<file path="src/rtl/clk_en_gen.sv">
// Clock-enable generator for the clk0 fabric domain.
// Qualifies MMCM lock, releases a downstream reset once lock is stable, and
// produces NCH phase-aligned single-cycle clock enables with runtime-programmable
// divide ratios (shadowed, applied only on period boundaries).
module clk_en_gen #(
    parameter int unsigned NCH       = 2,
    parameter int unsigned DIV_W     = 8,
    parameter int unsigned LOCK_WAIT = 16,
    parameter int unsigned DEF_DIV   = 2,
    localparam int unsigned CH_W     = (NCH > 1) ? $clog2(NCH) : 1
) (
    input  logic             clkin,
    input  logic             rst_n,
    input  logic             locked,
    input  logic             cfg_we,
    input  logic [CH_W-1:0]  cfg_ch,
    input  logic [DIV_W-1:0] cfg_div,
    output logic             cfg_ack,
    output logic [NCH-1:0]   ce,
    output logic             ready,
    output logic             rst_out_n
);

    localparam int unsigned LCNT_W = (LOCK_WAIT > 1) ? $clog2(LOCK_WAIT) : 1;

    typedef enum logic [1:0] {
        WAIT_LOCK,
        COUNT,
        RUN
    } state_t;

    state_t            state;
    logic              lock_m;
    logic              lock_s;
    logic [LCNT_W-1:0] lcnt;
    logic              ch_valid;
    logic              running;

    logic [DIV_W-1:0]  cnt    [NCH];
    logic [DIV_W-1:0]  div    [NCH];
    logic [DIV_W-1:0]  shadow [NCH];

    // Channel index range check; trivially true when NCH fills the index space.
    generate
        if (NCH == (1 << CH_W)) begin : g_full_range
            assign ch_valid = 1'b1;
        end else begin : g_part_range
            assign ch_valid = (cfg_ch < CH_W'(NCH));
        end
    endgenerate

    // Channels only count while RUN is held; the edge that drops out of RUN
    // already sees lock_s low and clears them together with ready.
    assign running = (state == RUN) && lock_s;

    // Two-flop synchroniser for the asynchronous MMCM lock status.
    always_ff @(posedge clkin or negedge rst_n) begin
        if (!rst_n) begin
            lock_m <= 1'b0;
            lock_s <= 1'b0;
        end else begin
            lock_m <= locked;
            lock_s <= lock_m;
        end
    end

    // Lock qualification FSM; ready and rst_out_n are registered with the state.
    always_ff @(posedge clkin or negedge rst_n) begin
        if (!rst_n) begin
            state     <= WAIT_LOCK;
            lcnt      <= '0;
            ready     <= 1'b0;
            rst_out_n <= 1'b0;
        end else begin
            case (state)
                WAIT_LOCK: begin
                    if (lock_s) begin
                        state <= COUNT;
                        lcnt  <= '0;
                    end
                end
                COUNT: begin
                    if (!lock_s) begin
                        state <= WAIT_LOCK;
                    end else if (lcnt == LCNT_W'(LOCK_WAIT - 1)) begin
                        state     <= RUN;
                        ready     <= 1'b1;
                        rst_out_n <= 1'b1;
                    end else begin
                        lcnt <= lcnt + LCNT_W'(1);
                    end
                end
                RUN: begin
                    if (!lock_s) begin
                        state     <= WAIT_LOCK;
                        ready     <= 1'b0;
                        rst_out_n <= 1'b0;
                    end
                end
                default: begin
                    state     <= WAIT_LOCK;
                    ready     <= 1'b0;
                    rst_out_n <= 1'b0;
                end
            endcase
        end
    end

    // Write acknowledge: one-cycle pulse for every write to an existing channel.
    always_ff @(posedge clkin or negedge rst_n) begin
        if (!rst_n) begin
            cfg_ack <= 1'b0;
        end else begin
            cfg_ack <= cfg_we && ch_valid;
        end
    end

    // Per-channel divider: shadow captures writes, div reloads only when the
    // channel is idle or at its wrap edge so no period is truncated or merged.
    always_ff @(posedge clkin or negedge rst_n) begin
        if (!rst_n) begin
            ce <= '0;
            for (int unsigned i = 0; i < NCH; i++) begin
                cnt[i]    <= '0;
                div[i]    <= DIV_W'(DEF_DIV);
                shadow[i] <= DIV_W'(DEF_DIV);
            end
        end else begin
            for (int unsigned i = 0; i < NCH; i++) begin
                if (cfg_we && ch_valid && (cfg_ch == CH_W'(i))) begin
                    shadow[i] <= cfg_div;
                end
                if (!running || (div[i] == '0)) begin
                    cnt[i] <= '0;
                    ce[i]  <= 1'b0;
                    div[i] <= shadow[i];
                end else if (cnt[i] == (div[i] - DIV_W'(1))) begin
                    cnt[i] <= '0;
                    ce[i]  <= 1'b1;
                    div[i] <= shadow[i];
                end else begin
                    cnt[i] <= cnt[i] + DIV_W'(1);
                    ce[i]  <= 1'b0;
                end
            end
        end
    end

endmodule

</file>
<file path="config.mk">
export PLATFORM = ihp-sg13g2
export DESIGN_NAME = clk_en_gen
export DESIGN_NICKNAME = d
export VERILOG_FILES = /design/src/rtl/clk_en_gen.sv
export SDC_FILE = /design/constraint.sdc
export NUM_CORES = 1
export LEC_CHECK = 0
export BUFFER_PORTS_ARGS = -buffer_cell sg13g2_buf_2
export CELL_PAD_IN_SITES_DETAIL_PLACEMENT = 0
export CELL_PAD_IN_SITES_GLOBAL_PLACEMENT = 2
export CORE_ASPECT_RATIO = 0.8
export CORE_MARGIN = 25
export CORE_UTILIZATION = 39
export DETAILED_ROUTE_END_ITERATION = 7
export HOLD_SLACK_MARGIN = 0.03
export MAX_ROUTING_LAYER = Metal4
export PLACE_DENSITY_LB_ADDON = 0.1
export SYNTH_ARGS = -nofsm -noshare
export SYNTH_HDL_FRONTEND = slang
export SYNTH_SLANG_ARGS = --single-unit
</file>
<file path="constraint.sdc">
create_clock -name clkin -period 1.55 [get_ports clkin]
set_clock_uncertainty 0.1 [all_clocks]
set_input_delay 0.465 -clock clkin [delete_from_list [all_inputs] [get_ports clkin]]
set_output_delay 0.465 -clock clkin [all_outputs]
set_load 0.02 [all_outputs]
</file>
==> impl_metrics.json, run 1 <==
{
  "status": "finished with violations",
  "violations": "max-fanout violations",
  "numCtsBuffers": 17,
  "netlist_instances": 265,
  "cp.depth": 9,
  "antenna_cells": 0,
  "finalWorstPathRequiredPeriod_ps": 1470,
  "hold-worst-slack_ps": 104,
  "initial_core_util_pct": 40.0,
  "cp_common_cell": "buf_1",
  "grt_util_metal3_pct": 7.47,
  "total_power_mw": 3.85,
  "netlist-cell-type-count": 32,
  "seqCellArea_um2": 2940,
  "dp_cells": 310,
  "worstSetupPathType": "reg2reg",
  "io_buffers": 17,
  "slew_viol_final": 0,
  "num-nets-final": 348,
  "cts_hold_buf": 0,
  "drv_cap": 0,
  "tightest_slew_ps": 295,
  "most-common-layout-cells": "dfrbpq_1, buf_1, mux2_1",
  "drv_fanout": 1,
  "critPathLaunchType": "register",
  "p_leak_nw": 478,
  "clock_latency_ps": 330,
  "final_common_cell": "dfrbpq_1",
  "gr-usage-metal2_pct": 9.74,
  "drc": 0,
  "chipWidth_um": 180,
  "fillers": 770,
  "syn_to_final_growth_pct": 15.4,
  "worst_ep_arrival_time_ps": 1580,
  "power.density_nw_per_um2": 633,
  "cpLargestDelayFamily": "simple AND/OR/NAND/NOR gates",
  "vias_per_cell": 5.89,
  "synthFlopType": "dfrbpq_1",
  "cts_sinks": 60,
  "ir_drop_mv": 3.72,
  "setup_viol": 0,
  "grt_start_max_net_pins": 17,
  "wl_per_cell_um": 23.8,
  "drtIter0Drc": 103,
  "root_buffer": "buf_4",
  "required_ps": 1660,
  "routed_wl_um": 8010,
  "clk_pin_slew_ps": 30,
  "syn-num-nets": 278,
  "grt_setup_unrepaired": "yes",
  "crit_fanout": 7,
  "period_share_pct": 94.7,
  "ys_ff_latch": 60,
  "avgSynthCellArea_um2": 19.9,
  "grt_pass1_vias": 2161,
  "finalHoldViolCount": 0,
  "dr.pass1.iters": 4,
  "cpPeakStageDelay_ps": 200,
  "antenna_left": 0,
  "min_path_cells": 0,
  "globalRoutemetal4Util_pct": 0,
  "fin_cells": 337,
  "grt.overflow.total": 0,
  "ys_warn_count": 1,
  "tritoncts": "done",
  "well_tap_count": 0,
  "finalSetupTns_ps": 0,
  "grt_util_all_layers_pct": 5.90,
  "worst_hold_path_type": "reg2reg",
  "core-area_um2": 13200,
  "htreeDepth": 4,
  "ff2ff_path_depth": 9,
  "grt_pass1_wl_um": 13000,
  "die_height_um": 154,
  "rows": 27,
  "fp.dieArea_um2": 27700,
  "ys_seq_area_share_pct": 55.7,
  "fmax_ghz": 0.681,
  "grt.busiest_layer": "Metal2",
  "dr_total_vias": 1985,
  "critPathSlowestCell": "nor4_2",
  "dpl.hpwl_um": 5900,
  "place.gp.congestion": 0.615,
  "clockBufferDepth": 2,
  "antenna_found_initial": 0,
  "relSlewSlack_pct": 88.2,
  "netlist_area_um2": 5270,
  "drive_above_1_share_pct": 17.5,
  "multiInputGateArea_um2": 2160,
  "num_io_pins": 18,
  "path_cells": "nand2b_2, nor4_2, buf_1, buf_1, nand2_2, nand4_1, a21o_1, buf_8, mux2_2",
  "crit_path_end_kind": "register",
  "cp_num_buf_inv": 3
}
==> synthesized netlist by cell type (all sizes together), types with 2 or more instances <==
| cell type | instances | area (µm²) |
|---|---|---|
| nor2 | 26 | 189 |
| and2 | 5 | 45.4 |
| xnor2 | 9 | 131 |
| nand4 | 7 | 76.2 |
| mux2 | 34 | 628 |
| a22oi | 3 | 32.5 |
| nand2b | 9 | 87.1 |
| a221oi | 4 | 58.1 |
| xor2 | 10 | 145 |
| a21oi | 11 | 99.8 |
| o21ai | 9 | 81.6 |
| nand3 | 10 | 90.7 |
| dfrbpq | 60 | 2940 |
| and3 | 2 | 25.4 |
| nor4 | 4 | 54.4 |
| nand3b | 2 | 25.4 |
| inv | 11 | 59.9 |
| or2 | 2 | 18.1 |
| buf | 6 | 122 |
| nor2b | 10 | 94.3 |
| nand2 | 21 | 152 |
| or4 | 3 | 43.5 |
| nor3 | 4 | 36.3 |
| a21o | 2 | 25.4 |
==> layout make-up <==
class | count | area share (%)
timing repair buffer | 57 | 8.26
clock inverter | 4 | 0.358
sequential | 60 | 48.4
inverter | 11 | 0.984
clock buffer | 17 | 6.44
multi-input combinational | 188 | 35.6
==> sequential cells by signal, summed over array words and instances, names as in the netlist <==
register and count:
lock_s 1, ce 2, rst_out_n 1, lock_m 1, cnt 16, lcnt 4
shadow 16, cfg_ack 1, state 2, div 16
==> timing repair <==
| item | CTS | global route |
|---|---|---|
| endpoints found under the setup margin | 1 | 28 |
| gates resized for setup | 0 | 10 |
| setup buffers | 3 | 3 |
| cloned | 0 | 0 |
| pin swaps | 1 | 8 |
==> logic make-up after synthesis <==
group | Yosys count | share of synthesized area, %
flops | 60 | 55.7
mux | 34 | 11.9
xor+xnor | 19 | 5.23
buf+inv | 17 | 3.44
compound gates | 29 | 5.64
simple gates | 106 | 18.0
==> metal layers <==
layer | vias to the layer above | wire length [µm]
Metal3 | 10 | 4020
Metal5 | - | 0
Metal2 | 864 | 3950
Metal4 | 0 | 39
Metal1 | 1111 | -
==> final timing paths <==
check                      startpoint        end  slack (ps)
hold reg to reg                lock_m     lock_s         100
setup reg to reg               div[0]     div[3]          80
hold / removal                 lock_m     lock_s         100
min in group asynchronous       rst_n  shadow[8]         290
max in group asynchronous       rst_n  shadow[5]         700
setup / recovery               div[0]     div[3]          80
==> report_power, final <==
group / switching [mW] / internal (mW)
Sequential: 0.0738 / 2.26
Combinational: 0.138 / 0.160
Clock: 0.436 / 0.783
Total: 0.648 / 3.20
==> stage by stage <==
| stage | cell area [µm²] | utilization (%) | setup slack, ps |
|---|---|---|---|
| after floorplan | 5270 | - | 115 |
| after global placement | 5600 | 42.5 | 52.9 |
| after detailed placement | 5600 | 42.5 | 17.4 |
| after CTS | 6030 | 45.8 | 1.42 |
| after global routing | 6080 | 46.2 | -53.9 |
| final | 6080 | 46.2 | 82.1 |
Power figures use the tool's default switching activity.
==> inputs of run 2 (changes only) <==
--- a/config.mk
+++ b/config.mk
@@ -10,11 +10,12 @@
 export CELL_PAD_IN_SITES_GLOBAL_PLACEMENT = 2
 export CORE_ASPECT_RATIO = 0.8
 export CORE_MARGIN = 25
-export CORE_UTILIZATION = 39
+export CORE_UTILIZATION = 30
 export DETAILED_ROUTE_END_ITERATION = 7
 export HOLD_SLACK_MARGIN = 0.03
 export MAX_ROUTING_LAYER = Metal4
 export PLACE_DENSITY_LB_ADDON = 0.1
+export SKIP_LAST_GASP = 1
 export SYNTH_ARGS = -nofsm -noshare
 export SYNTH_HDL_FRONTEND = slang
 export SYNTH_SLANG_ARGS = --single-unit
==> run 2 against run 1 <==
Against the previous run: the flow still finishes with violations (max-fanout violations); first-iteration DRC count fell by 18%; register-to-register slack about the same; wire length increased by 5.4%; maximum frequency is 0.89% lower; non-clock buffer count increased by 2; count of clock-buffer cells in the layout stayed put; worst setup slack worse by 13 ps; core utilization shrank 7.3 points; critical path depth unchanged; largest cell class unchanged; largest power group unchanged.
==> impl_metrics.json, run 2 (same netlist as run 1, synthesis figures left out) <==
{
  "wl_per_cell_um": 24.9,
  "violations": "max-fanout violations",
  "numCtsBuffers": 17,
  "ff2ff_path_depth": 9,
  "dr_total_vias": 2018,
  "drv_cap": 0,
  "finalHoldViolCount": 0,
  "slew_viol_final": 0,
  "tritoncts": "done",
  "hold_path_end": "lock_s",
  "worstSetupPathType": "reg2reg",
  "syn_to_final_growth_pct": 23.3,
  "place.gp.congestion": 0.628,
  "htreeDepth": 4,
  "clock_latency_ps": 290,
  "finalWorstPathRequiredPeriod_ps": 1480,
  "critPathLaunchType": "register",
  "drtIter0Drc": 84,
  "place_area_um2": 5570,
  "required_ps": 1620,
  "crit_fanout": 8,
  "drc": 0,
  "grt.overflow.total": 0,
  "chipWidth_um": 198,
  "power.density_nw_per_um2": 738,
  "root_buffer": "buf_8",
  "io_buffers": 17,
  "num_io_pins": 18,
  "fp.dieArea_um2": 33400,
  "num-nets-final": 350,
  "worst_ep_arrival_time_ps": 1550,
  "rows": 30,
  "r2r_slack_ps": 70,
  "final_common_cell": "dfrbpq_1",
  "dpl.hpwl_um": 6110,
  "crit_path_end_kind": "register",
  "tightest_slew_ps": 266,
  "grt_start_max_net_pins": 17,
  "ir_drop_mv": 4.38,
  "fmax_ghz": 0.675,
  "r2r_end": "div[0]",
  "status": "finished with violations",
  "most-common-layout-cells": "dfrbpq_1, mux2_1, buf_2",
  "worst_hold_path_type": "reg2reg",
  "fin_area_um2": 6500,
  "clockBufferDepth": 2,
  "rr_startpoint": "div[2]",
  "finalSetupTns_ps": 0,
  "grt_pass1_vias": 2289,
  "period_share_pct": 95.6,
  "drv_fanout": 1,
  "worstHoldStart": "lock_m",
  "dr.pass1.iters": 4,
  "antenna_cells": 0,
  "grt_util_all_layers_pct": 5.17,
  "min_path_cells": 0,
  "core-area_um2": 16700,
  "vias_per_cell": 5.95,
  "relSlewSlack_pct": 89.4,
  "dp_cells": 304,
  "cts_sinks": 60,
  "p_leak_nw": 684,
  "antenna_found_initial": 0,
  "fin_cells": 339,
  "grt_setup_unrepaired": "yes",
  "antenna_left": 0,
  "initial_core_util_pct": 31.6,
  "setup_viol": 0,
  "well_tap_count": 0,
  "drive_above_1_share_pct": 20.1,
  "routed_wl_um": 8440,
  "die_height_um": 169,
  "reg_top3": "cnt: 16 flops, div: 16 flops, shadow: 16 flops",
  "cts_hold_buf": 0,
  "final_util_pct": 38.9,
  "grt_pass1_wl_um": 13900,
  "clk_pin_slew_ps": 30
}
==> run 2: area by class of cell <==
class	instances	area (µm²)
clock inverters	4	21.8
flip-flops and latches	60	2950
inverters	11	59.9
fillers	1017	10200
repair buffers	59	552
multi-input cells	188	2170
clock buffers	17	749
==> run 2: power breakdown <==
| part | switching, mW | internal (mW) |
|---|---|---|
| clock | 0.592 | 1.55 |
| sequential | 0.0730 | 2.26 |
| combinational | 0.141 | 0.177 |
==> run 2: critical path: stages (launching register included) <==
cell      delay, ps
dfrbpq_2        200
or2_1           140
nor4_2          200
buf_2           130
buf_1            70
nand2_1          50
nand4_1          70
a21o_1          140
buf_8           100
mux2_2          170
==> run 2: what timing repair did <==
action,in CTS,in global routing
setup buffers,0,14
endpoints found under the hold margin,0,0
resized for setup,0,16
setup endpoints to repair,0,32
==> run 2: metrics by stage <==
step	setup slack, ps	hold WS (ps)	total power [mW]
final	68.9	101	4.79
after global placement	64.2	90.8	2.64
after detailed placement	23.0	87.1	2.64
after global routing	-34.9	109	4.96
after CTS	1.76	103	4.81
after floorplan	115	83.6	2.52
==> run 2: worst max-delay path by stage <==
stage                     slack (ps)      end    from  depth (start not counted)
after global placement            60   cnt[1]  div[3]                          7
after CTS                          2  cnt[14]  div[9]                          7
after detailed placement          20  div[15]  div[9]                          7
final                             70   div[0]  div[2]                          9
after global routing             -30   div[0]  div[2]                          9
after floorplan                  110   div[5]  div[0]                          8
==> run 2: routing by layer <==
layer   GRT usage [%]  up-vias  wire (µm)
Metal2           8.02      883       3910
Metal4              0        0         78
Metal5              -        -          0
Metal3           6.98       18       4450
Metal1              -     1117          -
==> inputs of run 3 (changes only) <==
--- a/config.mk
+++ b/config.mk
@@ -15,6 +15,7 @@
 export HOLD_SLACK_MARGIN = 0.03
 export MAX_ROUTING_LAYER = Metal4
 export PLACE_DENSITY_LB_ADDON = 0.1
+export REMOVE_ABC_BUFFERS = 1
 export SKIP_LAST_GASP = 1
 export SYNTH_ARGS = -nofsm -noshare
 export SYNTH_HDL_FRONTEND = slang
==> run 3 against run 2 <==
Against the previous run: the flow still finishes with violations (max-fanout violations); final cell count grew 1.5%; via count fell by 0.64%; critical path depth shrank 1; largest power group unchanged; hold slack got worse by 0.89 ps; first-iteration DRC count grew 1.2%; cell area increased by 0.28%; critical endpoint is now div[7]; count of clock-buffer cells in the layout is the same; wire length up 1.4%; non-clock buffer count grew 5.
==> impl_metrics.json, run 3 (same netlist as run 1, synthesis figures left out) <==
{
  "status": "finished with violations",
  "violations": "max-fanout violations",
  "htreeDepth": 4,
  "antenna_found_initial": 0,
  "grt_start_max_net_pins": 17,
  "tritoncts": "done",
  "crit_path_end_kind": "register",
  "place.gp.congestion": 0.615,
  "grt_setup_unrepaired": "yes",
  "numCtsBuffers": 17,
  "reg_top3": "cnt: 16 flops, div: 16 flops, shadow: 16 flops",
  "relSlewSlack_pct": 87.9,
  "clk_pin_slew_ps": 30,
  "cpPeakStageDelay_ps": 230,
  "drv_fanout": 1,
  "dr.pass1.iters": 4,
  "place_area_um2": 5630,
  "drc": 0,
  "finalHoldViolCount": 0,
  "worstSetupPathType": "reg2reg",
  "grt_util_all_layers_pct": 5.00,
  "drv_cap": 0,
  "io_buffers": 17,
  "fmax_ghz": 0.652,
  "most-common-layout-cells": "dfrbpq_1, buf_2, buf_1",
  "antenna_cells": 0,
  "grt.overflow.total": 0,
  "num-nets-final": 355,
  "ff2ff_path_depth": 8,
  "fin_area_um2": 6520,
  "die_height_um": 169,
  "initial_core_util_pct": 31.6,
  "p_sw_share_pct": 16.4,
  "switchingPower_mw": 0.780,
  "dpl.hpwl_um": 6380,
  "power_frac_comb_pct": 6.5,
  "clockBufferDepth": 2,
  "cpLargestDelayFamily": "simple AND/OR/NAND/NOR gates",
  "p_int_mw": 3.98,
  "grt_pass1_vias": 2179,
  "slew_viol_final": 0,
  "power.density_nw_per_um2": 730,
  "critPathSlowestCell": "nor4_2",
  "rows": 30,
  "well_tap_count": 0,
  "p_leak_nw": 677,
  "clock_power_share_pct": 44.4,
  "rr_startpoint": "div[3]",
  "root_buffer": "buf_8",
  "clock_latency_ps": 290,
  "num_io_pins": 18,
  "core-area_um2": 16700,
  "path_cells": "or2_1, nor4_2, buf_1, nand4_1, nand4_1, a21o_1, buf_2, mux2_2",
  "required_ps": 1620,
  "fin_cells": 344,
  "syn_to_final_growth_pct": 23.6,
  "fp.dieArea_um2": 33400,
  "final_util_pct": 39.0,
  "final_common_cell": "dfrbpq_1",
  "worst_hold_path_type": "reg2reg",
  "antenna_left": 0,
  "critPathLaunchType": "register",
  "cp_common_cell": "nand4_1",
  "dr_total_vias": 2005,
  "cp_num_buf_inv": 2,
  "finalSetupTns_ps": 0,
  "tightest_slew_ps": 303,
  "wl_per_cell_um": 24.9,
  "cts_sinks": 60,
  "drtIter0Drc": 85,
  "vias_per_cell": 5.83,
  "r2r_slack_ps": 20,
  "chipWidth_um": 198,
  "setup_viol": 0,
  "drive_above_1_share_pct": 19.8,
  "seqPwrFrac_pct": 49.1,
  "min_path_cells": 0,
  "r2r_end": "div[7]",
  "grt_pass1_wl_um": 13500,
  "dp_cells": 311,
  "total_power_mw": 4.76,
  "hold_path_end": "lock_s",
  "period_share_pct": 99.0,
  "finalWorstPathRequiredPeriod_ps": 1530,
  "crit_fanout": 5,
  "worstHoldStart": "lock_m",
  "ir_drop_mv": 5.80,
  "worst_ep_arrival_time_ps": 1600,
  "routed_wl_um": 8560
}
==> run 3: power groups by stage <==
stage	clock (mW)	combinational [mW]	sequential [mW]
after floorplan	0	0.174	2.35
after global placement	0	0.295	2.35
after detailed placement	0	0.295	2.35
after CTS	2.15	0.297	2.34
after global routing	2.21	0.345	2.36
final	2.11	0.311	2.34
==> run 3: area by class of cell <==
type / instances / area (µm²)
fill: 1055 / 10200
sequential: 60 / 2950
multi-input combinational: 188 / 2160
clock buffer: 17 / 749
timing repair buffer: 64 / 577
inverter: 11 / 59.9
clock inverter: 4 / 21.8
==> run 3: repair_timing <==
item / in CTS / in global routing
gates resized for setup: 0 / 11
setup buffers: 0 / 12
setup endpoints to repair: 0 / 29
hold buffers: 0 / 0
==> run 3: worst reg2reg max path: cells and delay by family (launching register included) <==
| family | cells | stage delay (ps) |
|---|---|---|
| flops | 1 | 190 |
| compound gates | 1 | 150 |
| mux | 1 | 180 |
| simple gates | 4 | 560 |
| buf+inv | 2 | 240 |
==> run 3: how the worst max path moves through the flow <==
stage / depth (start not counted) / end / startpoint
2_1_floorplan: 6 / div[2] / div[0]
3_3_place_gp: 7 / div[7] / div[5]
3_5_place_dp: 7 / div[7] / div[5]
4_1_cts: 7 / div[3] / div[5]
5_1_grt: 8 / cnt[2] / div[3]
6_report: 8 / div[7] / div[3]
==> run 3: metal layers <==
metal	vias up	global-route usage [%]	wire length, µm	part of all wire, %
Metal1	1122	-	-	-
Metal2	877	7.63	4090	48
Metal3	6	6.85	4450	52
Metal4	0	0	16	0.19
Metal5	-	-	0	0
==> run 3: through the flow <==
| step | hold WS [ps] | setup slack [ps] |
|---|---|---|
| 2_1_floorplan | 83.6 | 65.5 |
| 5_1_grt | 115 | -85.5 |
| 6_report | 99.9 | 15.4 |
| 3_3_place_gp | 91.9 | -9.06 |
| 4_1_cts | 106 | 7.88 |
| 3_5_place_dp | 91.1 | 30.5 |
